**src/rtl/rc4_pkg.sv**
```systemverilog
// Shared types, constants and the key-byte helper for the RC4 encrypt slice.
package rc4_pkg;

    typedef logic [7:0] byte_t;

    localparam int unsigned S_SIZE    = 256;
    localparam int unsigned KEY_BYTES = 3;
    localparam int unsigned MAX_MSG   = 32;

    typedef enum logic [3:0] {
        KS_IDLE,
        KS_INIT,
        KS_WAIT,
        KSA_SI,
        KSA_SJ,
        KSA_WR_I,
        KSA_WR_J,
        PRGA_SI,
        PRGA_SJ,
        PRGA_WR_I,
        PRGA_WR_J,
        PRGA_F,
        PRGA_OUT
    } ks_state_t;

    typedef enum logic [2:0] {
        ENC_IDLE,
        ENC_KS,
        ENC_PT_WAIT,
        ENC_CT,
        ENC_CT_WR,
        ENC_DONE
    } enc_state_t;

    // key[23:16] is key byte 0, key[7:0] is key byte 2
    function automatic byte_t keybyte(input logic [23:0] key, input byte_t i);
        case (i % 8'(KEY_BYTES))
            8'd0:    keybyte = key[23:16];
            8'd1:    keybyte = key[15:8];
            default: keybyte = key[7:0];
        endcase
    endfunction

endpackage

```
**src/rtl/rc4_keystream.sv**
```systemverilog
// RC4 keystream generator: owns the S memory port, runs INIT/KSA/PRGA and
// hands out MSG_LEN keystream bytes over a ks_valid/ks_ready handshake.
module rc4_keystream
    import rc4_pkg::*;
#(
    parameter int unsigned MSG_LEN = 32,
    parameter int unsigned RD_LAT  = 1
) (
    input  logic        clock,
    input  logic        reset,
    input  logic        start,
    input  logic [23:0] key,
    input  logic        ks_ready,
    output logic        ks_valid,
    output logic [7:0]  ks_byte,
    output logic [7:0]  s_address,
    output logic [7:0]  s_data,
    output logic        s_wren,
    input  logic [7:0]  s_q
);

    localparam logic [4:0] LAST_K    = 5'(((MSG_LEN > MAX_MSG) ? MAX_MSG : MSG_LEN) - 1);
    localparam logic [7:0] WAIT_INIT = 8'(RD_LAT - 1);
    localparam byte_t      LAST_I    = 8'(S_SIZE - 1);

    ks_state_t   state, ret;
    byte_t       i, j, si, sj;
    logic [4:0]  k;
    logic [7:0]  wait_cnt;
    logic [23:0] key_q;
    byte_t       j_ksa, j_prga, t_addr;

    always_comb begin
        j_ksa  = j + s_q + keybyte(key_q, i);
        j_prga = j + s_q;
        t_addr = si + sj;
    end

    // Every read parks in KS_WAIT for RD_LAT cycles, then resumes at ret.
    always_ff @(posedge clock) begin
        if (reset) begin
            state     <= KS_IDLE;
            ret       <= KS_IDLE;
            i         <= '0;
            j         <= '0;
            k         <= '0;
            si        <= '0;
            sj        <= '0;
            wait_cnt  <= '0;
            key_q     <= '0;
            ks_valid  <= 1'b0;
            ks_byte   <= '0;
            s_address <= '0;
            s_data    <= '0;
            s_wren    <= 1'b0;
        end else begin
            case (state)
                KS_IDLE: if (start) begin
                    key_q     <= key;
                    i         <= '0;
                    j         <= '0;
                    k         <= '0;
                    s_address <= '0;
                    s_data    <= '0;
                    s_wren    <= 1'b1;
                    state     <= KS_INIT;
                end
                KS_INIT: if (i == LAST_I) begin
                    i         <= '0;
                    j         <= '0;
                    s_wren    <= 1'b0;
                    s_address <= '0;
                    wait_cnt  <= WAIT_INIT;
                    ret       <= KSA_SI;
                    state     <= KS_WAIT;
                end else begin
                    i         <= i + 8'd1;
                    s_address <= i + 8'd1;
                    s_data    <= i + 8'd1;
                end
                KS_WAIT: if (wait_cnt == '0) state <= ret;
                         else wait_cnt <= wait_cnt - 8'd1;
                KSA_SI: begin
                    si        <= s_q;
                    j         <= j_ksa;
                    s_address <= j_ksa;
                    wait_cnt  <= WAIT_INIT;
                    ret       <= KSA_SJ;
                    state     <= KS_WAIT;
                end
                KSA_SJ: begin
                    s_address <= i;
                    s_data    <= s_q;
                    s_wren    <= 1'b1;
                    state     <= KSA_WR_I;
                end
                KSA_WR_I: begin
                    s_address <= j;
                    s_data    <= si;
                    state     <= KSA_WR_J;
                end
                KSA_WR_J: begin
                    s_wren   <= 1'b0;
                    wait_cnt <= WAIT_INIT;
                    state    <= KS_WAIT;
                    if (i == LAST_I) begin
                        i         <= 8'd1;
                        j         <= '0;
                        k         <= '0;
                        s_address <= 8'd1;
                        ret       <= PRGA_SI;
                    end else begin
                        i         <= i + 8'd1;
                        s_address <= i + 8'd1;
                        ret       <= KSA_SI;
                    end
                end
                PRGA_SI: begin
                    si        <= s_q;
                    j         <= j_prga;
                    s_address <= j_prga;
                    wait_cnt  <= WAIT_INIT;
                    ret       <= PRGA_SJ;
                    state     <= KS_WAIT;
                end
                PRGA_SJ: begin
                    sj        <= s_q;
                    s_address <= i;
                    s_data    <= s_q;
                    s_wren    <= 1'b1;
                    state     <= PRGA_WR_I;
                end
                PRGA_WR_I: begin
                    s_address <= j;
                    s_data    <= si;
                    state     <= PRGA_WR_J;
                end
                PRGA_WR_J: begin
                    s_wren    <= 1'b0;
                    s_address <= t_addr;
                    wait_cnt  <= WAIT_INIT;
                    ret       <= PRGA_F;
                    state     <= KS_WAIT;
                end
                PRGA_F: begin
                    ks_byte  <= s_q;
                    ks_valid <= 1'b1;
                    state    <= PRGA_OUT;
                end
                PRGA_OUT: if (ks_ready) begin
                    ks_valid <= 1'b0;
                    if (k == LAST_K) begin
                        state <= KS_IDLE;
                    end else begin
                        k         <= k + 5'd1;
                        i         <= i + 8'd1;
                        s_address <= i + 8'd1;
                        wait_cnt  <= WAIT_INIT;
                        ret       <= PRGA_SI;
                        state     <= KS_WAIT;
                    end
                end
                default: state <= KS_IDLE;
            endcase
        end
    end

endmodule

```
**src/rtl/rc4_encrypt_fsm.sv**
```systemverilog
// RC4 encryptor top: reads plaintext, XORs with the keystream, writes ciphertext.
// Optional plaintext charset check enabled by RC4_PT_CHECK_EN (adds pt_invalid).
module rc4_encrypt_fsm
    import rc4_pkg::*;
#(
    parameter int unsigned MSG_LEN = 32,
    parameter int unsigned RD_LAT  = 1
) (
    input  logic        clock,
    input  logic        reset,
    input  logic        start,
    input  logic [23:0] key,
    output logic        busy,
    output logic        done,
    output logic [7:0]  s_address,
    output logic [7:0]  s_data,
    output logic        s_wren,
    input  logic [7:0]  s_q,
    output logic [4:0]  pt_address,
    input  logic [7:0]  pt_q,
    output logic [4:0]  ct_address,
    output logic [7:0]  ct_data,
    output logic        ct_wren
`ifdef RC4_PT_CHECK_EN
    ,
    output logic        pt_invalid
`endif
);

    localparam logic [4:0] LAST_K    = 5'(((MSG_LEN > MAX_MSG) ? MAX_MSG : MSG_LEN) - 1);
    localparam logic [7:0] WAIT_INIT = 8'(RD_LAT - 1);

    enc_state_t state;
    logic [4:0] k;
    byte_t      f;
    logic [7:0] wait_cnt;
    logic       ks_start, ks_ready, ks_valid;
    byte_t      ks_byte;

    // Gating start by IDLE keeps a start during busy from reaching the generator.
    assign ks_start = start && (state == ENC_IDLE);
    assign ks_ready = (state == ENC_KS);

    rc4_keystream #(
        .MSG_LEN (MSG_LEN),
        .RD_LAT  (RD_LAT)
    ) u_keystream (
        .clock     (clock),
        .reset     (reset),
        .start     (ks_start),
        .key       (key),
        .ks_ready  (ks_ready),
        .ks_valid  (ks_valid),
        .ks_byte   (ks_byte),
        .s_address (s_address),
        .s_data    (s_data),
        .s_wren    (s_wren),
        .s_q       (s_q)
    );

    always_ff @(posedge clock) begin
        if (reset) begin
            state      <= ENC_IDLE;
            busy       <= 1'b0;
            done       <= 1'b0;
            k          <= '0;
            f          <= '0;
            wait_cnt   <= '0;
            pt_address <= '0;
            ct_address <= '0;
            ct_data    <= '0;
            ct_wren    <= 1'b0;
`ifdef RC4_PT_CHECK_EN
            pt_invalid <= 1'b0;
`endif
        end else begin
            case (state)
                ENC_IDLE: if (start) begin
                    busy  <= 1'b1;
                    done  <= 1'b0;
                    k     <= '0;
                    state <= ENC_KS;
`ifdef RC4_PT_CHECK_EN
                    pt_invalid <= 1'b0;
`endif
                end
                ENC_KS: if (ks_valid) begin
                    f          <= ks_byte;
                    pt_address <= k;
                    wait_cnt   <= WAIT_INIT;
                    state      <= ENC_PT_WAIT;
                end
                ENC_PT_WAIT: if (wait_cnt == '0) state <= ENC_CT;
                             else wait_cnt <= wait_cnt - 8'd1;
                ENC_CT: begin
                    ct_address <= k;
                    ct_data    <= f ^ pt_q;
                    ct_wren    <= 1'b1;
                    state      <= ENC_CT_WR;
`ifdef RC4_PT_CHECK_EN
                    if ((pt_q < 8'h61 || pt_q > 8'h7A) && pt_q != 8'h20)
                        pt_invalid <= 1'b1;
`endif
                end
                ENC_CT_WR: begin
                    ct_wren <= 1'b0;
                    if (k == LAST_K) begin
                        state <= ENC_DONE;
                    end else begin
                        k     <= k + 5'd1;
                        state <= ENC_KS;
                    end
                end
                ENC_DONE: begin
                    busy  <= 1'b0;
                    done  <= 1'b1;
                    state <= ENC_IDLE;
                end
                default: state <= ENC_IDLE;
            endcase
        end
    end

endmodule

```
**config.mk**
```make
export PLATFORM = ihp-sg13g2
export DESIGN_NAME = rc4_encrypt_fsm
export DESIGN_NICKNAME = d
export VERILOG_FILES = /design/src/rtl/rc4_pkg.sv /design/src/rtl/rc4_keystream.sv /design/src/rtl/rc4_encrypt_fsm.sv
export SDC_FILE = /design/constraint.sdc
export NUM_CORES = 1
export LEC_CHECK = 0
export ABC_AREA = 1
export BUFFER_PORTS_ARGS = -buffer_cell sg13g2_buf_4
export CAP_MARGIN = 5
export CORE_ASPECT_RATIO = 2
export CORE_MARGIN = 20
export CORE_UTILIZATION = 40
export CTS_CLUSTER_DIAMETER = 150
export DETAILED_ROUTE_END_ITERATION = 8
export RECOVER_POWER = 100
export SLEW_MARGIN = 20
export SYNTH_ARGS = -nofsm -noshare
export SYNTH_HDL_FRONTEND = slang
export SYNTH_SLANG_ARGS = --single-unit
```
**constraint.sdc**
```tcl
create_clock -name clock -period 2.99 [get_ports clock]
set_input_delay 0.4485 -clock clock [delete_from_list [all_inputs] [get_ports clock]]
set_output_delay 0.4485 -clock clock [all_outputs]
set_load 0.05 [all_outputs]
```
=== After elaboration in Yosys (flattened, before gate mapping) ===
Index checks and enable logic that the tools add are counted.

* Register bits: 148
* Input bits: 43

* Bitwise operators: 1
* Equal/unequal tests: 35
* Div/mod/pow operators: 1
* Reductions and logical operators: 41
* Add/sub/neg operators: 8
* Mux-type cells: 53

{| class="wikitable"
|+ Operators with widths
! cell !! number
|-
| $pmux W8 S4 || 4
|-
| $mux W8 || 12
|-
| $pmux W8 S9 || 1
|-
| $pmux W4 S10 || 1
|-
| $pmux W8 S2 || 2
|-
| $mux W5 || 6
|-
| $mux W4 || 7
|-
| $add A8 B8 Y8 || 3
|-
| $logic_not A8 Y1 || 3
|-
| $pmux W4 S6 || 1
|-
| $eq A4 B4 Y1 const B || 5
|-
| $reduce_bool A4 Y1 || 5
|-
| $ne A2 B2 Y1 const B || 9
|-
| $reduce_and A3 Y1 || 6
|-
| $eq A4 B3 Y1 const B || 4
|-
| $reduce_and A4 Y1 || 4
|-
| $sub A8 B1 Y8 const B || 2
|-
| $mux W3 || 5
|-
| $pmux W3 S5 || 1
|-
| $pmux W5 S3 || 1
|-
| $add A5 B1 Y5 const B || 2
|-
| $eq A5 B5 Y1 const B || 2
|-
| $ne A2 B1 Y1 const B || 5
|-
| $pmux W5 S2 || 1
|-
| other kinds (25) || 47
|}

=== Logic depth before layout (Yosys ltp) ===
Gate-level depths: netlist of run 1.

* Word-level depth: 5
* Depth in mapped cells: 34
* Gate-level depth less buffers: 32

=== Cells and area by module ===
Synthesis of run 1 repeated with hierarchy kept, for this count alone.

* Cells, all modules: 1045
* Area, all modules: 14999.2 µm²

{| class="wikitable"
|+ Modules (own cells, without submodules)
! module !! cells each !! times used !! sequential area each (µm²) !! area an instance (µm²)
|-
| rc4_keystream || 805 || 1 || 4996.9 || 11091.0
|-
| rc4_encrypt_fsm || 240 || 1 || 2204.5 || 3908.2
|}

=== Least setup slack after synthesis of run 1 ===
OpenSTA, ideal clock, no wires.

* Kind: register to register
* Start: reg u_keystream.i[5]
* End: reg u_keystream.s_address[7]
* Slack: 602 ps
* Arrival: 2264 ps
* Clock period less this slack: 2388 ps
* Stages on the path, launching flop included: 30
* Path buffers: 2
* Path through: dfrbpq_1 -> buf_16 -> o21ai_1 -> nand3_1 -> nand2_2 -> nand3_1 -> nand2_1 -> nand2_2 -> nand3_1 -> nand2_1 -> nand2_2 -> nand3_1 -> buf_8 -> nor2_1 -> nor2_2 -> nand2_2 -> nand2_2 -> o21ai_1 -> nand2_2 -> nand2_2 -> nand2_2 -> nand2_2 -> nand2_2 -> nand2_2 -> nand2_2 -> nand2_2 -> nand2_2 -> nand3_1 -> nand3_1 -> a21oi_1

* Longest elaborated chain between the ends: 5
* Elaborated cells between the ends (all ways): 12
* Classes of those cells: add/sub: 2; div: 1; eq/ne: 2; mux: 6; reduce/logical: 1

{| class="wikitable"
|+ RTL lines
! element !! RTL line !! text
|-
| start, declared || rc4_keystream.sv:27 || <nowiki>byte_t i, j, si, sj;</nowiki>
|-
| start signal, assigned || rc4_keystream.sv:77 || <nowiki>i <= i + 8'd1;</nowiki>
|-
| start signal, assigned || rc4_keystream.sv:113 || <nowiki>i <= i + 8'd1;</nowiki>
|-
| start signal, assigned || rc4_keystream.sv:156 || <nowiki>i <= i + 8'd1;</nowiki>
|-
| $mod A8 B2 Y8 || rc4_pkg.sv:37 || <nowiki>case (i % 8'(KEY_BYTES))</nowiki>
|-
| $eq A8 B1 Y1 / $logic_not A8 Y1 (equally long branches) || rc4_pkg.sv:37 ||
|-
| $pmux W8 S2 || rc4_pkg.sv:37 ||
|-
| $add A8 B8 Y8 || rc4_keystream.sv:34 || <nowiki>j_ksa = j + s_q + keybyte(key_q, i);</nowiki>
|-
| $pmux W8 S9 * || rc4_keystream.sv:57 || <nowiki>case (state)</nowiki>
|-
| end signal, assigned || rc4_keystream.sv:78 || <nowiki>s_address <= i + 8'd1;</nowiki>
|-
| end signal, assigned || rc4_keystream.sv:86 || <nowiki>s_address <= j_ksa;</nowiki>
|-
| end signal, assigned || rc4_keystream.sv:92 || <nowiki>s_address <= i;</nowiki>
|-
| end, declared || rc4_keystream.sv:16 || <nowiki>output logic [7:0] s_address,</nowiki>
|}

Every way passes the cells marked *; elsewhere a longest branch is shown, timed or not. The select of a mux whose other input is x is not followed.
A chain may end at the register's enable or synchronous reset.

=== Worst setup path in the final report of run 1 ===
* Start: reg u_keystream.i[6]
* End: reg u_keystream.s_address[7]

Same word-level chain as after synthesis.

==> results of run 1 <==
[stage by stage]
step | setup slack [ps] | area, sq um | instances | power, mW
final | 222.5 | 18230 | 1324 | 7.816
after global routing | 0.2240 | 18230 | 1324 | 8.242
after CTS | 239.5 | 18520 | 1324 | 7.891
after detailed placement | 260.3 | 16940 | 1262 | 5.565
after global placement | 390.7 | 16940 | 1262 | 5.538
after floorplan | 601.9 | 15870 | 1171 | 4.904
[final timing paths]
| path | start | endpoint | slack, ps | depth (start not counted) |
|---|---|---|---|---|
| setup reg to reg | u_keystream.i[6]$_SDFFE_PP0P_ | u_keystream.s_address[7]$_SDFFE_PP0P_ | 220 | 28 |
| hold / removal | s_q[7] | u_keystream.si[7]$_SDFFE_PP0P_ | 270 | 3 |
| setup / recovery | u_keystream.i[6]$_SDFFE_PP0P_ | u_keystream.s_address[7]$_SDFFE_PP0P_ | 220 | 28 |
| hold reg to reg | wait_cnt[7]$_SDFFE_PP0P_ | wait_cnt[7]$_SDFFE_PP0P_ | 270 | 2 |
[sequential cells by signal, indices dropped and copies added (netlist names), 3 cells and up]
signal / count
wait_cnt: 8
u_keystream.s_data: 8
u_keystream.j: 8
u_keystream.sj: 8
u_keystream.si: 8
ct_address: 5
u_keystream.key_q: 24
state: 3
u_keystream.s_address: 8
u_keystream.state: 4
ct_data: 8
u_keystream.ks_byte: 8
k: 5
f: 8
pt_address: 5
u_keystream.k: 5
u_keystream.i: 8
u_keystream.wait_cnt: 8
u_keystream.ret: 3
[power breakdown]
group / switching (mW) / internal [mW]
clock: 0.709 / 1.60
combinational: 1.54 / 0.652
sequential: 0.140 / 3.18
[critical path: cells and delay by family (launching register included)]
family / cells / cell delay, ps
compound gates: 2 / 270
flops: 1 / 250
simple gates: 26 / 2140
[metal layers]
| layer | up-vias | track usage |
|---|---|---|
| Metal5 | - | 0 |
| Metal4 | 4 | 0.004971 |
| Metal3 | 293 | 0.1053 |
| Metal2 | 3437 | 0.2308 |
| Metal1 | 3984 | - |
[final cells by class]
class                   count  area, sq um
flip-flops and latches    147         7201
repair buffers            139         1306
inverters                 151        838.3
tie cells                 147         1067
multi-input cells         678         6243
clock inverters            13        70.76
fillers                  2201        18230
clock buffers              49         1504
[cell usage after synthesis, types with 5 or more instances]
master	n	area, sq um
sg13g2_a21oi_1	162	1470
sg13g2_a221oi_1	22	319.3
sg13g2_a22oi_1	14	151.9
sg13g2_buf_1	35	254.0
sg13g2_buf_4	6	87.09
sg13g2_buf_8	5	117.9
sg13g2_dfrbpq_1	147	7201
sg13g2_inv_1	146	794.7
sg13g2_nand2_1	92	667.7
sg13g2_nand2_2	19	206.8
sg13g2_nand2b_1	17	154.2
sg13g2_nand3_1	37	335.7
sg13g2_nor2_1	92	667.7
sg13g2_nor3_1	21	190.5
sg13g2_o21ai_1	146	1325
sg13g2_xnor2_1	15	217.7
sg13g2_xor2_1	26	377.4
[kinds of logic (layout without fill, tap and decap cells)]
kind of cell / Yosys count / in the layout / synth area share
AO/OA/AOI/OAI: 346 / 346 / 0.2222
AND/OR/NAND/NOR: 291 / 291 / 0.1594
buffers and inverters: 199 / 352 / 0.09163
flip-flops: 147 / 147 / 0.4862
XOR/XNOR: 41 / 41 / 0.04018
other: 1 / 147 / 0.0004900
==> impl_results.html, run 1 <==
<table>
<tr><th>Metric</th><th>Value</th></tr>
<tr><th colspan="2">Place</th></tr>
<tr><td>Final GP Congestion</td><td>0.5113</td></tr>
<tr><td>Final HPWL DP</td><td>26310 microns</td></tr>
<tr><td>Buffers added on ports</td><td>80</td></tr>
<tr><th colspan="2">Yosys</th></tr>
<tr><td>Cells after synthesis</td><td>1025</td></tr>
<tr><td>Number of flip-flops and latches in the synthesized netlist</td><td>147</td></tr>
<tr><td>Distinct cell type count after synthesis</td><td>29</td></tr>
<tr><td>Count of warnings emitted by yosys</td><td>1</td></tr>
<tr><td>Area of the mapped netlist</td><td>roughly 0.015 sq mm</td></tr>
<tr><td>Mapped Avg Cell Area</td><td>around 14 sq um</td></tr>
<tr><td>Post-synth top flop</td><td>sg13g2_dfrbpq_1</td></tr>
<tr><td>Sequential-to-total area share from yosys stat</td><td>0.4862</td></tr>
<tr><th colspan="2">Floorplan</th></tr>
<tr><td>Io pins</td><td>about 80</td></tr>
<tr><td>Effective utilization at floorplan</td><td>0.4063</td></tr>
<tr><td>Well-tap cell count</td><td>0</td></tr>
<tr><td>Floorplan die area</td><td>0.05496 sq mm</td></tr>
<tr><td>Horizontal die dimension</td><td>176.1 microns</td></tr>
<tr><td># rows</td><td>71</td></tr>
<tr><td>Placeable core area</td><td>approximately 0.036 sq mm</td></tr>
<tr><td>Die Y</td><td>312.1 microns</td></tr>
<tr><th colspan="2">Drt</th></tr>
<tr><td>Top layer reached by signal wires</td><td>Metal5</td></tr>
<tr><td>Metal2 wire length</td><td>around 18000 microns</td></tr>
<tr><td>DR vias/cell</td><td>roughly 6</td></tr>
<tr><td>Detailed-router iteration count before antenna repair</td><td>5</td></tr>
<tr><td>Residual DRC count</td><td>0</td></tr>
<tr><td>Wire length after detailed routing</td><td>32400 microns</td></tr>
<tr><td>Metal4 wire length</td><td>between 2000 and 3000 microns</td></tr>
<tr><td>Metal3 wirelength from detailed routing</td><td>between 10000 and 15000 microns</td></tr>
<tr><td>Average wire per standard cell</td><td>approximately 24 microns</td></tr>
<tr><td>Count of vias placed by the detailed router</td><td>7718</td></tr>
<tr><td>Initial DRC count</td><td>between 500 and 600</td></tr>
<tr><td>DRT antenna net count</td><td>0</td></tr>
<tr><th colspan="2">Worst hold path</th></tr>
<tr><td>Class of the tightest hold or removal check</td><td>in -&gt; reg</td></tr>
<tr><th colspan="2">Layout</th></tr>
<tr><td>Layout overhead on the synthesized area</td><td>23.08%</td></tr>
<tr><td>Number of nets at the end of the flow</td><td>approximately 1400</td></tr>
<tr><td>Layout Utilization</td><td>0.5001</td></tr>
<tr><td>Highest-count cells in the layout ignoring fill and taps</td><td>162 x sg13g2_a21oi_1, 159 x sg13g2_inv_1, 147 x sg13g2_dfrbpq_1, 147 x sg13g2_tiehi, 146 x sg13g2_o21ai_1</td></tr>
<tr><td>Commonest non-fill, non-tap cell in the layout</td><td>sg13g2_a21oi_1</td></tr>
<tr><td>Antenna diode instance count</td><td>0</td></tr>
<tr><td>Share of post-route cells with drive strength above 1</td><td>0.08761</td></tr>
<tr><th colspan="2">Timing</th></tr>
<tr><td>Clock Skew</td><td>approximately 6.5 ps</td></tr>
<tr><td>RSZ-0062 raised after global routing</td><td>false</td></tr>
<tr><td>F_max</td><td>between 300 and 400 MHz</td></tr>
<tr><td>Slew at the pin closest to its max-slew limit</td><td>~530 ps</td></tr>
<tr><td>Setup TNS</td><td>0 ps</td></tr>
<tr><td>Fin Hold WS</td><td>~270 ps</td></tr>
<tr><td>Max Transition Viols Final</td><td>0</td></tr>
<tr><td>Final Cycle Share</td><td>0.9256</td></tr>
<tr><td>Worst slew margin</td><td>0.7889</td></tr>
<tr><td>Max-fanout violation count</td><td>1</td></tr>
<tr><td>Fin crit period</td><td>2768 ps</td></tr>
<tr><td>Number of endpoints failing setup at the final stage</td><td>0</td></tr>
<tr><td>Final hold violation count</td><td>0</td></tr>
<tr><th colspan="2">Worst setup path</th></tr>
<tr><td>Nature of the critical path startpoint</td><td>register</td></tr>
<tr><td>Maximum cell stage delay along the critical path</td><td>~250 ps</td></tr>
<tr><td>Critical Setup Path Class</td><td>reg -&gt; reg</td></tr>
<tr><td>Critical Path Most Common Cell</td><td>sg13g2_nand2_2</td></tr>
<tr><td>Crit path arrival time</td><td>roughly 3000 ps</td></tr>
<tr><td>Critical path endpoint category</td><td>register</td></tr>
<tr><td>Peak fanout along the critical path</td><td>8</td></tr>
<tr><td>Library cell contributing the largest single delay on the critical path</td><td>sg13g2_dfrbpq_1</td></tr>
<tr><td>Required time at the worst-slack endpoint</td><td>3230 ps</td></tr>
<tr><th colspan="2">CTS</th></tr>
<tr><td>Clock buffer depth</td><td>3</td></tr>
<tr><td>Number of buffers added for setup after CTS</td><td>0</td></tr>
<tr><td>Num CTS Buffers</td><td>49</td></tr>
<tr><td>CTS Hold Buffers Added</td><td>0</td></tr>
<tr><td>Count of H-tree levels built during CTS</td><td>5</td></tr>
<tr><td>Clock tree from TritonCTS</td><td>done</td></tr>
<tr><td>Root cell of the clock tree</td><td>sg13g2_buf_8</td></tr>
<tr><td>CTS sink cnt</td><td>147</td></tr>
<tr><td>Skew-Pair Late Insertion Delay</td><td>370 ps</td></tr>
<tr><td>Resized cells post-CTS</td><td>0</td></tr>
<tr><td>Clock input transition at the sequential cells of the worst setup and hold paths</td><td>30 ps</td></tr>
<tr><th colspan="2">Run status</th></tr>
<tr><td>Failing checks</td><td>fanout limit</td></tr>
<tr><td>Outcome</td><td>finished with violations</td></tr>
<tr><th colspan="2">GRT</th></tr>
<tr><td>Wire length of the first global-routing pass</td><td>50630 microns</td></tr>
<tr><td>Number of global-route vias before repair</td><td>~7400</td></tr>
<tr><td>Initial antenna violation count</td><td>0</td></tr>
<tr><td>Pin count of the biggest net entering global routing</td><td>17</td></tr>
<tr><td>Sum of overflow across all layers after global routing</td><td>0</td></tr>
<tr><td>Global Route Usage Sum</td><td>0.08155</td></tr>
<tr><th colspan="2">Flow run</th></tr>
<tr><td>Max-Cap Viols</td><td>0</td></tr>
<tr><th colspan="2">Pwr</th></tr>
<tr><td>Maximum VDD drop</td><td>0.01038 V</td></tr>
<tr><td>Power per standard cell area</td><td>around 430 mW/mm^2</td></tr>
<tr><td>Static power due to leakage</td><td>approximately 1200 nW</td></tr>
</table>
Note: power is estimated with default switching activity, not from simulation.
==> inputs of run 2 (changes only) <==
--- a/config.mk
+++ b/config.mk
@@ -6,14 +6,13 @@
 export NUM_CORES = 1
 export LEC_CHECK = 0
 export ABC_AREA = 1
-export BUFFER_PORTS_ARGS = -buffer_cell sg13g2_buf_4
 export CAP_MARGIN = 5
 export CORE_ASPECT_RATIO = 2
 export CORE_MARGIN = 20
 export CORE_UTILIZATION = 40
 export CTS_CLUSTER_DIAMETER = 150
 export DETAILED_ROUTE_END_ITERATION = 8
-export RECOVER_POWER = 100
+export DONT_BUFFER_PORTS = 1
 export SLEW_MARGIN = 20
 export SYNTH_ARGS = -nofsm -noshare
 export SYNTH_HDL_FRONTEND = slang
==> run 2 against run 1 <==
Compared with the run above:
- the flow still finishes with violations (fanout limit)
- flip-flop and latch count unchanged
- critical path depth unchanged
- worst hold slack got worse by 140 ps
- wire length decreased by 2.3%
- clock power about the same
- utilization decreased by 2.4 points
- sequential power increased by 4%
- clock skew increased by 3.4 ps
- sequential share of layout area increased by 2.0 points
- power decreased by 0.62%
- register-to-register slack about the same
- largest power group unchanged
- highest routed layer unchanged
==> impl_results.html, run 2 (synthesized netlist as in run 1, its figures left out) <==
<table>
<tr><th>Metric</th><th>Value</th></tr>
<tr><th colspan="2">Pwr</th></tr>
<tr><td>Maximum VDD drop</td><td>0.01219 V (was 0.01038 V)</td></tr>
<tr><td>Static power due to leakage</td><td>1263 nW (was 1221 nW)</td></tr>
<tr><td>Power per standard cell area</td><td>447.2 mW/mm^2 (was 428.7 mW/mm^2)</td></tr>
<tr><td>Final total power</td><td>7.768 mW (was 7.816 mW)</td></tr>
<tr><th colspan="2">Place</th></tr>
<tr><td>Final GP Congestion</td><td>0.5107 (was 0.5113)</td></tr>
<tr><td>Final HPWL DP</td><td>25070 microns (was 26310 microns)</td></tr>
<tr><td>Buffers added on ports</td><td>0 (was 80)</td></tr>
<tr><th colspan="2">Layout</th></tr>
<tr><td>Max FFs per register</td><td>24 (unchanged)</td></tr>
<tr><td>Largest reg by FF count</td><td>u_keystream.key_q (unchanged)</td></tr>
<tr><td>Highest-count cells in the layout ignoring fill and taps</td><td>162 x sg13g2_a21oi_1, 159 x sg13g2_inv_1, 147 x sg13g2_dfrbpq_1, 147 x sg13g2_tiehi, 146 x sg13g2_o21ai_1 (unchanged)</td></tr>
<tr><td>Layout overhead on the synthesized area</td><td>17.27% (was 23.08%)</td></tr>
<tr><td>Commonest non-fill, non-tap cell in the layout</td><td>sg13g2_a21oi_1 (unchanged)</td></tr>
<tr><td>Number of nets at the end of the flow</td><td>1276 (was 1356)</td></tr>
<tr><td>Share of post-route cells with drive strength above 1</td><td>0.06270 (was 0.08761)</td></tr>
<tr><td>Antenna diode instance count</td><td>0 (unchanged)</td></tr>
<tr><th colspan="2">Timing</th></tr>
<tr><td>Fin Hold WS</td><td>133.5 ps (was 272.4 ps)</td></tr>
<tr><td>Final Cycle Share</td><td>0.9303 (was 0.9256)</td></tr>
<tr><td>Worst slew margin</td><td>0.8059 (was 0.7889)</td></tr>
<tr><td>Final hold violation count</td><td>0 (unchanged)</td></tr>
<tr><td>Clock Skew</td><td>9.869 ps (was 6.480 ps)</td></tr>
<tr><td>F_max</td><td>359.5 MHz (was 361.3 MHz)</td></tr>
<tr><td>Fin crit period</td><td>2782 ps (was 2768 ps)</td></tr>
<tr><td>Number of endpoints failing setup at the final stage</td><td>0 (unchanged)</td></tr>
<tr><td>Max-fanout violation count</td><td>1 (unchanged)</td></tr>
<tr><td>Max Transition Viols Final</td><td>0 (unchanged)</td></tr>
<tr><td>Slew at the pin closest to its max-slew limit</td><td>486.7 ps (was 529.4 ps)</td></tr>
<tr><th colspan="2">GRT</th></tr>
<tr><td>Pin count of the biggest net entering global routing</td><td>35 (was 17)</td></tr>
<tr><td>Metal2 demand-to-capacity share in global routing</td><td>0.2183 (was 0.2308)</td></tr>
<tr><td>Sum of overflow across all layers after global routing</td><td>0 (unchanged)</td></tr>
<tr><td>Metal4 Use GR</td><td>0.004645 (was 0.004971)</td></tr>
<tr><td>Wire length of the first global-routing pass</td><td>48590 microns (was 50630 microns)</td></tr>
<tr><td>Initial antenna violation count</td><td>0 (unchanged)</td></tr>
<tr><td>Number of global-route vias before repair</td><td>7069 (was 7418)</td></tr>
<tr><td>Global-route Metal3 utilization</td><td>0.1043 (was 0.1053)</td></tr>
<tr><td>Busiest layer in global routing</td><td>Metal2 (unchanged)</td></tr>
<tr><td>Global Route Usage Sum</td><td>0.07843 (was 0.08155)</td></tr>
<tr><th colspan="2">Worst hold path</th></tr>
<tr><td>Cell depth of the worst min-delay path</td><td>1 (was 3)</td></tr>
<tr><td>Hold Startpoint</td><td>reset (was s_q[7])</td></tr>
<tr><td>Class of the tightest hold or removal check</td><td>in -&gt; reg (unchanged)</td></tr>
<tr><td>Sink of the worst hold path</td><td>busy$_SDFFE_PP0P_ (was u_keystream.si[7]$_SDFFE_PP0P_)</td></tr>
<tr><th colspan="2">CTS</th></tr>
<tr><td>Resized cells post-CTS</td><td>0 (unchanged)</td></tr>
<tr><td>Num CTS Buffers</td><td>49 (unchanged)</td></tr>
<tr><td>Clock tree from TritonCTS</td><td>done (unchanged)</td></tr>
<tr><td>Clock buffer depth</td><td>3 (unchanged)</td></tr>
<tr><td>Skew-Pair Late Insertion Delay</td><td>370 ps (about the same)</td></tr>
<tr><td>Count of H-tree levels built during CTS</td><td>5 (unchanged)</td></tr>
<tr><td>CTS Hold Buffers Added</td><td>0 (unchanged)</td></tr>
<tr><td>CTS sink cnt</td><td>147 (unchanged)</td></tr>
<tr><td>Root cell of the clock tree</td><td>sg13g2_buf_8 (unchanged)</td></tr>
<tr><td>Clock input transition at the sequential cells of the worst setup and hold paths</td><td>30 ps (about the same)</td></tr>
<tr><th colspan="2">Run status</th></tr>
<tr><td>Outcome</td><td>finished with violations (unchanged)</td></tr>
<tr><td>Failing checks</td><td>fanout limit (unchanged)</td></tr>
<tr><th colspan="2">Drt</th></tr>
<tr><td>Initial DRC count</td><td>447 (was 552)</td></tr>
<tr><td>Metal4 wire length</td><td>2116 microns (was 2623 microns)</td></tr>
<tr><td>Metal2 wire length</td><td>17490 microns (was 17880 microns)</td></tr>
<tr><td>Average wire per standard cell</td><td>25.44 microns (was 24.47 microns)</td></tr>
<tr><td>Count of vias placed by the detailed router</td><td>7407 (was 7718)</td></tr>
<tr><td>DR vias/cell</td><td>5.954 (was 5.829)</td></tr>
<tr><td>Metal3 wirelength from detailed routing</td><td>12030 microns (was 11860 microns)</td></tr>
<tr><td>DRT antenna net count</td><td>0 (unchanged)</td></tr>
<tr><td>Residual DRC count</td><td>0 (unchanged)</td></tr>
<tr><td>Detailed-router iteration count before antenna repair</td><td>5 (unchanged)</td></tr>
<tr><td>Wire length after detailed routing</td><td>31650 microns (was 32400 microns)</td></tr>
<tr><th colspan="2">Worst setup path</th></tr>
<tr><td>R2r endpoint</td><td>u_keystream.j[7]$_SDFFE_PP0P_ (was u_keystream.s_address[7]$_SDFFE_PP0P_)</td></tr>
<tr><td>Required time at the worst-slack endpoint</td><td>3230 ps (about the same)</td></tr>
<tr><td>Minimum setup slack among reg-to-reg paths</td><td>210 ps (was 220 ps)</td></tr>
<tr><td>Nature of the critical path startpoint</td><td>register (unchanged)</td></tr>
<tr><td>Critical Setup Path Class</td><td>reg -&gt; reg (unchanged)</td></tr>
<tr><td>Maximum cell stage delay along the critical path</td><td>260 ps (was 250 ps)</td></tr>
<tr><td>R2r startpoint</td><td>u_keystream.i[6]$_SDFFE_PP0P_ (unchanged)</td></tr>
<tr><td>Peak fanout along the critical path</td><td>8 (unchanged)</td></tr>
<tr><td>Crit path arrival time</td><td>3020 ps (was 3010 ps)</td></tr>
<tr><td>Library cell contributing the largest single delay on the critical path</td><td>sg13g2_dfrbpq_1 (unchanged)</td></tr>
<tr><td>Critical Path Most Common Cell</td><td>sg13g2_nand2_2 (unchanged)</td></tr>
<tr><td>Worst-case reg-to-reg path depth</td><td>28 (unchanged)</td></tr>
<tr><td>Critical path endpoint category</td><td>register (unchanged)</td></tr>
<tr><th colspan="2">Floorplan</th></tr>
<tr><td>Effective utilization at floorplan</td><td>0.4063 (unchanged)</td></tr>
<tr><td>Io pins</td><td>81 (unchanged)</td></tr>
<tr><td>Well-tap cell count</td><td>0 (unchanged)</td></tr>
<tr><td>Placeable core area</td><td>0.03646 sq mm (unchanged)</td></tr>
<tr><td>Horizontal die dimension</td><td>176.1 microns (unchanged)</td></tr>
<tr><td>Die Y</td><td>312.1 microns (unchanged)</td></tr>
<tr><td># rows</td><td>71 (unchanged)</td></tr>
<tr><td>Floorplan die area</td><td>0.05496 sq mm (unchanged)</td></tr>
<tr><th colspan="2">Flow run</th></tr>
<tr><td>Max-Cap Viols</td><td>0 (unchanged)</td></tr>
</table>
-- run 2: cell types whose count changed in the layout (fill, tap and decap cells not counted), sizes merged --
cell and delta:
buf -80
-- run 2: stage by stage --
step	instance area (sq um)	setup TNS [ps]	cells	worst slack, ps	util
floorplan	15870	0	1171	601.9	-
global placement	15750	0	1177	395.5	0.4319
detailed placement	15750	0	1177	246.7	0.4319
CTS	17320	0	1239	220.2	0.4751
global route	17370	-210.0	1244	-109.2	0.4765
finish	17370	0	1244	208.3	0.4765
-- run 2: power breakdown --
group / switching, mW / internal [mW] / total [mW]
sequential: 0.260 / 3.18 / 3.44
clock: 0.712 / 1.60 / 2.31
combinational: 1.40 / 0.619 / 2.02
-- run 2: timing repair --
| action | CTS | global route |
|---|---|---|
| setup buffers | 0 | 5 |
| hold endpoints to repair | 0 | 0 |
| endpoints found under the setup margin | 0 | 4 |
-- run 2: critical path, delay by kind of cell (launching register included) --
| family | cells | cell delay (ps) |
|---|---|---|
| compound gates | 2 | 280 |
| simple gates | 25 | 1970 |
| flops | 1 | 260 |
| buf+inv | 1 | 130 |
-- run 2: how the worst max path moves through the flow --
stage / slack (ps) / start / cells past startpoint / end
3_5_place_dp: 250 / u_keystream.i[5]$_SDFFE_PP0P_ / 27 / u_keystream.j[7]$_SDFFE_PP0P_
2_1_floorplan: 600 / u_keystream.i[5]$_SDFFE_PP0P_ / 29 / u_keystream.s_address[7]$_SDFFE_PP0P_
4_1_cts: 220 / u_keystream.i[5]$_SDFFE_PP0P_ / 27 / u_keystream.j[7]$_SDFFE_PP0P_
6_report: 210 / u_keystream.i[6]$_SDFFE_PP0P_ / 28 / u_keystream.j[7]$_SDFFE_PP0P_
5_1_grt: -110 / u_keystream.i[5]$_SDFFE_PP0P_ / 30 / u_keystream.j[7]$_SDFFE_PP0P_
3_3_place_gp: 400 / u_keystream.i[6]$_SDFFE_PP0P_ / 28 / u_keystream.s_address[7]$_SDFFE_PP0P_
-- run 2: layer usage --
metal,up-vias,share of wire
Metal3,248,0.38
Metal4,2,0.067
Metal5,-,0.00022
Metal2,3335,0.55
Metal1,3822,-
-- run 2: layout make-up --
| class | instances | area [sq um] |
|---|---|---|
| Fill cell | 2220 | 19090 |
| Tie cell | 147 | 1067 |
| Clock buffer | 49 | 1504 |
| Clock inverter | 13 | 70.76 |
| Multi-Input combinational cell | 678 | 6247 |
| Timing Repair Buffer | 59 | 442.7 |
| Inverter | 151 | 838.3 |
| Sequential cell | 147 | 7201 |
==> inputs of run 3 (changes only) <==
--- a/config.mk
+++ b/config.mk
@@ -16,4 +16,5 @@
 export SLEW_MARGIN = 20
 export SYNTH_ARGS = -nofsm -noshare
 export SYNTH_HDL_FRONTEND = slang
+export SYNTH_HIERARCHICAL = 1
 export SYNTH_SLANG_ARGS = --single-unit
==> run 3 against run 2 <==
Compared with the run above:
- utilization up 0.48 points
- clock power about the same
- wire length is 2.7% higher
- die area up 1.0%
- the run still ends with fanout limit unresolved
- combinational power is 22% lower
==> impl_results.html, run 3 <==
<table>
<tr><th>Metric</th><th>Value</th></tr>
<tr><th colspan="2">Run status</th></tr>
<tr><td>Outcome</td><td>finished with violations (unchanged)</td></tr>
<tr><td>Failing checks</td><td>fanout limit (unchanged)</td></tr>
<tr><th colspan="2">Yosys</th></tr>
<tr><td>Library cell occupying the most area in the post-synthesis netlist</td><td>sg13g2_dfrbpq_1 (unchanged)</td></tr>
<tr><td>Distinct cell type count after synthesis</td><td>32 (was 29)</td></tr>
<tr><td>Cells after synthesis</td><td>1045 (was 1025)</td></tr>
<tr><td>Complex-gate fraction of the synthesized area</td><td>0.2060 (was 0.2222)</td></tr>
<tr><td>Number of flip-flops and latches in the synthesized netlist</td><td>147 (unchanged)</td></tr>
<tr><td>Combinational family with the most area after synthesis</td><td>compound AO/OA/AOI/OAI gates (unchanged)</td></tr>
<tr><td>Area of the mapped netlist</td><td>0.01500 sq mm (was 0.01481 sq mm)</td></tr>
<tr><td>Sequential-to-total area share from yosys stat</td><td>0.4801 (was 0.4862)</td></tr>
<tr><td>Post-synth top flop</td><td>sg13g2_dfrbpq_1 (unchanged)</td></tr>
<tr><td>Most numerous cell types in the synthesized netlist</td><td>152 x sg13g2_a21oi_1, 147 x sg13g2_dfrbpq_1, 137 x sg13g2_inv_1 (was 162 x sg13g2_a21oi_1, 147 x sg13g2_dfrbpq_1, 146 x sg13g2_inv_1, 146 x sg13g2_o21ai_1)</td></tr>
<tr><td>Count of warnings emitted by yosys</td><td>4 (was 1)</td></tr>
<tr><td>Xor and xnor fraction of the mapped netlist area</td><td>0.04064 (was 0.04018)</td></tr>
<tr><td>Multiplexer share of the synthesized area</td><td>0 (unchanged)</td></tr>
<tr><td>Area share of the largest cell type after synthesis</td><td>0.4801 (was 0.4862)</td></tr>
<tr><td>Mapped Avg Cell Area</td><td>14.35 sq um (was 14.45 sq um)</td></tr>
<tr><td>Leading cell type by number of instances after synthesis</td><td>sg13g2_a21oi_1 (unchanged)</td></tr>
<tr><td>Cells taking the most area after synthesis</td><td>sg13g2_dfrbpq_1 48%, sg13g2_a21oi_1 9.2%, sg13g2_o21ai_1 8.2% (was sg13g2_dfrbpq_1 49%, sg13g2_a21oi_1 9.9%, sg13g2_o21ai_1 8.9%)</td></tr>
<tr><td>Simple-Gate Fraction of Synth Area</td><td>0.1956 (was 0.1594)</td></tr>
<tr><th colspan="2">CTS</th></tr>
<tr><td>Skew-Pair Late Insertion Delay</td><td>370 ps (about the same)</td></tr>
<tr><td>Num CTS Buffers</td><td>49 (unchanged)</td></tr>
<tr><td>Clock tree from TritonCTS</td><td>done (unchanged)</td></tr>
<tr><td>Clock input transition at the sequential cells of the worst setup and hold paths</td><td>30 ps (about the same)</td></tr>
<tr><td>Count of H-tree levels built during CTS</td><td>5 (unchanged)</td></tr>
<tr><td>CTS sink cnt</td><td>147 (unchanged)</td></tr>
<tr><td>Number of buffers added for setup after CTS</td><td>0 (unchanged)</td></tr>
<tr><td>Root cell of the clock tree</td><td>sg13g2_buf_8 (unchanged)</td></tr>
<tr><td>Clock buffer depth</td><td>3 (unchanged)</td></tr>
<tr><th colspan="2">Drt</th></tr>
<tr><td>Count of vias placed by the detailed router</td><td>7559 (was 7407)</td></tr>
<tr><td>DRT antenna net count</td><td>0 (unchanged)</td></tr>
<tr><td>Wire length after detailed routing</td><td>32510 microns (was 31650 microns)</td></tr>
<tr><td>Average wire per standard cell</td><td>25.85 microns (was 25.44 microns)</td></tr>
<tr><td>Detailed-router iteration count before antenna repair</td><td>5 (unchanged)</td></tr>
<tr><td>Initial DRC count</td><td>519 (was 447)</td></tr>
<tr><td>Residual DRC count</td><td>0 (unchanged)</td></tr>
<tr><td>DR vias/cell</td><td>6.009 (was 5.954)</td></tr>
<tr><th colspan="2">Pwr</th></tr>
<tr><td>Switching Fraction</td><td>0.2827 (was 0.3052)</td></tr>
<tr><td>Clock group share of total power</td><td>0.317 (was 0.298)</td></tr>
<tr><td>Sequential cell fraction of total power</td><td>0.468 (was 0.443)</td></tr>
<tr><td>Maximum VDD drop</td><td>0.005034 V (was 0.01219 V)</td></tr>
<tr><td>Combinational cell fraction of total power</td><td>0.215 (was 0.260)</td></tr>
<tr><td>Power per standard cell area</td><td>415.3 mW/mm^2 (was 447.2 mW/mm^2)</td></tr>
<tr><td>Static power due to leakage</td><td>1263 nW (about the same)</td></tr>
<tr><td>Net Switching</td><td>2.067 mW (was 2.370 mW)</td></tr>
<tr><td>Internal Pwr Total</td><td>5.244 mW (was 5.396 mW)</td></tr>
<tr><th colspan="2">Place</th></tr>
<tr><td>Final HPWL DP</td><td>25990 microns (was 25070 microns)</td></tr>
<tr><td>Buffers added on ports</td><td>0 (unchanged)</td></tr>
<tr><td>Post-place setup slack</td><td>302.8 ps (was 246.7 ps)</td></tr>
<tr><td>DP Cell Count</td><td>1196 (was 1177)</td></tr>
<tr><td>Post-detailed-placement cell area</td><td>0.01603 sq mm (was 0.01575 sq mm)</td></tr>
<tr><td>Final GP Congestion</td><td>0.5095 (was 0.5107)</td></tr>
<tr><th colspan="2">Worst hold path</th></tr>
<tr><td>Class of the tightest hold or removal check</td><td>in -&gt; reg (unchanged)</td></tr>
<tr><th colspan="2">Layout</th></tr>
<tr><td>Fillers</td><td>2211 (was 2220)</td></tr>
<tr><td>Largest reg by FF count</td><td>u_keystream/key_q (was u_keystream.key_q)</td></tr>
<tr><td>Commonest non-fill, non-tap cell in the layout</td><td>sg13g2_a21oi_1 (unchanged)</td></tr>
<tr><td>Antenna diode instance count</td><td>0 (unchanged)</td></tr>
<tr><td>Share of post-route cells with drive strength above 1</td><td>0.07870 (was 0.06270)</td></tr>
<tr><td>Fin area</td><td>0.01761 sq mm (was 0.01737 sq mm)</td></tr>
<tr><td>Highest-count cells in the layout ignoring fill and taps</td><td>152 x sg13g2_a21oi_1, 150 x sg13g2_inv_1, 147 x sg13g2_tiehi, 145 x sg13g2_dfrbpq_1, 135 x sg13g2_o21ai_1 (was 162 x sg13g2_a21oi_1, 159 x sg13g2_inv_1, 147 x sg13g2_dfrbpq_1, 147 x sg13g2_tiehi, 146 x sg13g2_o21ai_1)</td></tr>
<tr><td>Max FFs per register</td><td>24 (unchanged)</td></tr>
<tr><td>Layout overhead on the synthesized area</td><td>17.38% (was 17.27%)</td></tr>
<tr><td>Number of nets at the end of the flow</td><td>1290 (was 1276)</td></tr>
<tr><td>Layout Utilization</td><td>0.4813 (was 0.4765)</td></tr>
<tr><td>Number of standard cells in the layout, taps in and fillers out</td><td>1258 (was 1244)</td></tr>
<tr><th colspan="2">Timing</th></tr>
<tr><td>Worst slew margin</td><td>0.7665 (was 0.8059)</td></tr>
<tr><td>RSZ-0062 raised after global routing</td><td>false</td></tr>
<tr><td>Clock Skew</td><td>6.035 ps (was 9.869 ps)</td></tr>
<tr><td>Final Cycle Share</td><td>0.9089 (was 0.9303)</td></tr>
<tr><td>Max Transition Viols Final</td><td>0 (unchanged)</td></tr>
<tr><td>Final hold violation count</td><td>0 (unchanged)</td></tr>
<tr><td>PnR worst setup slack</td><td>272.3 ps (was 208.3 ps)</td></tr>
<tr><td>Number of endpoints failing setup at the final stage</td><td>0 (unchanged)</td></tr>
<tr><td>Setup TNS</td><td>0 ps (unchanged)</td></tr>
<tr><td>Slew at the pin closest to its max-slew limit</td><td>585.5 ps (was 486.7 ps)</td></tr>
<tr><td>Max-fanout violation count</td><td>1 (unchanged)</td></tr>
<tr><td>F_max</td><td>368.0 MHz (was 359.5 MHz)</td></tr>
<tr><td>Fin crit period</td><td>2718 ps (was 2782 ps)</td></tr>
<tr><th colspan="2">GRT</th></tr>
<tr><td>Sum of overflow across all layers after global routing</td><td>0 (unchanged)</td></tr>
<tr><td>Global Route Usage Sum</td><td>0.07978 (was 0.07843)</td></tr>
<tr><td>Pin count of the biggest net entering global routing</td><td>30 (was 35)</td></tr>
<tr><td>Wire length of the first global-routing pass</td><td>49410 microns (was 48590 microns)</td></tr>
<tr><td>Initial antenna violation count</td><td>0 (unchanged)</td></tr>
<tr><td>Number of global-route vias before repair</td><td>7149 (was 7069)</td></tr>
<tr><th colspan="2">Worst setup path</th></tr>
<tr><td>Maximum cell stage delay along the critical path</td><td>260 ps (about the same)</td></tr>
<tr><td>Buffering stage count on the worst path with inverters included</td><td>2 (was 1)</td></tr>
<tr><td>Critical Setup Path Class</td><td>reg -&gt; reg (unchanged)</td></tr>
<tr><td>Critical path endpoint category</td><td>register (unchanged)</td></tr>
<tr><td>Library cell contributing the largest single delay on the critical path</td><td>sg13g2_dfrbpq_1 (unchanged)</td></tr>
<tr><td>Required time at the worst-slack endpoint</td><td>3230 ps (about the same)</td></tr>
<tr><td>Peak fanout along the critical path</td><td>6 (was 8)</td></tr>
<tr><td>Critical Path Most Common Cell</td><td>sg13g2_nand2_2 (unchanged)</td></tr>
<tr><td>Crit path arrival time</td><td>2960 ps (was 3020 ps)</td></tr>
<tr><td>Top cell family by delay on the critical path</td><td>simple AND/OR/NAND/NOR gates (unchanged)</td></tr>
<tr><td>Nature of the critical path startpoint</td><td>register (unchanged)</td></tr>
<tr><th colspan="2">Floorplan</th></tr>
<tr><td>Horizontal die dimension</td><td>176.9 microns (was 176.1 microns)</td></tr>
<tr><td>Die Y</td><td>313.9 microns (was 312.1 microns)</td></tr>
<tr><td>Well-tap cell count</td><td>0 (unchanged)</td></tr>
<tr><td>Effective utilization at floorplan</td><td>0.4100 (was 0.4063)</td></tr>
<tr><td>Floorplan die area</td><td>0.05553 sq mm (was 0.05496 sq mm)</td></tr>
<tr><td>Placeable core area</td><td>0.03659 sq mm (was 0.03646 sq mm)</td></tr>
<tr><td>Io pins</td><td>81 (unchanged)</td></tr>
<tr><td># rows</td><td>71 (unchanged)</td></tr>
<tr><th colspan="2">Flow run</th></tr>
<tr><td>Max-Cap Viols</td><td>0 (unchanged)</td></tr>
</table>
## run 3: metal layers
layer	vias up	GRT usage	wire (microns)
Metal1	3884	-	-
Metal4	2	0.01104	2916
Metal5	-	0	0
Metal3	279	0.09181	10830
Metal2	3394	0.2344	18770
## run 3: worst register-to-register path, delay by kind of cell, from the launching register on
kind	cells	stage delay, ps
compound gates	4	440
buf+inv	2	90
flops	1	260
simple gates	22	1800
## run 3: final cells by class
class / count / area (sq um) / area share
Inverter: 143 / 800.2 / 0.04545
Sequential cell: 147 / 7205 / 0.4092
Clock buffer: 49 / 1504 / 0.08543
Timing Repair Buffer: 45 / 326.6 / 0.01855
Tie cell: 147 / 1067 / 0.06059
Clock inverter: 13 / 70.76 / 0.004019
Multi-Input combinational cell: 714 / 6633 / 0.3768
## run 3: metrics by stage
stage	power (mW)	hold slack, ps
after floorplan	4.537	258.5
after global placement	4.961	274.0
after detailed placement	4.990	281.2
after CTS	7.326	141.2
after global routing	7.663	137.7
final	7.312	136.6
## run 3: cell families after synthesis
kind of cell | after synthesis
AND/OR/NAND/NOR | 348
AO/OA/AOI/OAI | 324
buffers and inverters | 182
flip-flops | 147
XOR/XNOR | 42
other | 2
## run 3: timing repair
action                                  4_1_cts  5_1_grt
hold buffers                                  0        0
resized for setup                             0        2
endpoints found under the setup margin        0        1
## run 3: path summary, 6_finish.rpt
| kind | from | to | cells after the start | slack [ps] |
|---|---|---|---|---|
| worst min register to register | wait_cnt[7]$_SDFFE_PP0P_ | wait_cnt[7]$_SDFFE_PP0P_ | 2 | 290 |
| worst min-delay path | reset | busy$_SDFFE_PP0P_ | 1 | 140 |
| worst max register to register | u_keystream/i[7]$_SDFFE_PP0P_ | u_keystream/j[7]$_SDFFE_PP0P_ | 28 | 270 |
| worst max-delay path | u_keystream/i[7]$_SDFFE_PP0P_ | u_keystream/j[7]$_SDFFE_PP0P_ | 28 | 270 |
## run 3: power by group through the flow
stage	combinational (mW)	sequential (mW)	clock [mW]
after global routing	1.78	3.45	2.43
after global placement	1.51	3.45	0
after floorplan	1.17	3.37	0
after CTS	1.55	3.43	2.34
after detailed placement	1.54	3.45	0
final	1.57	3.42	2.32
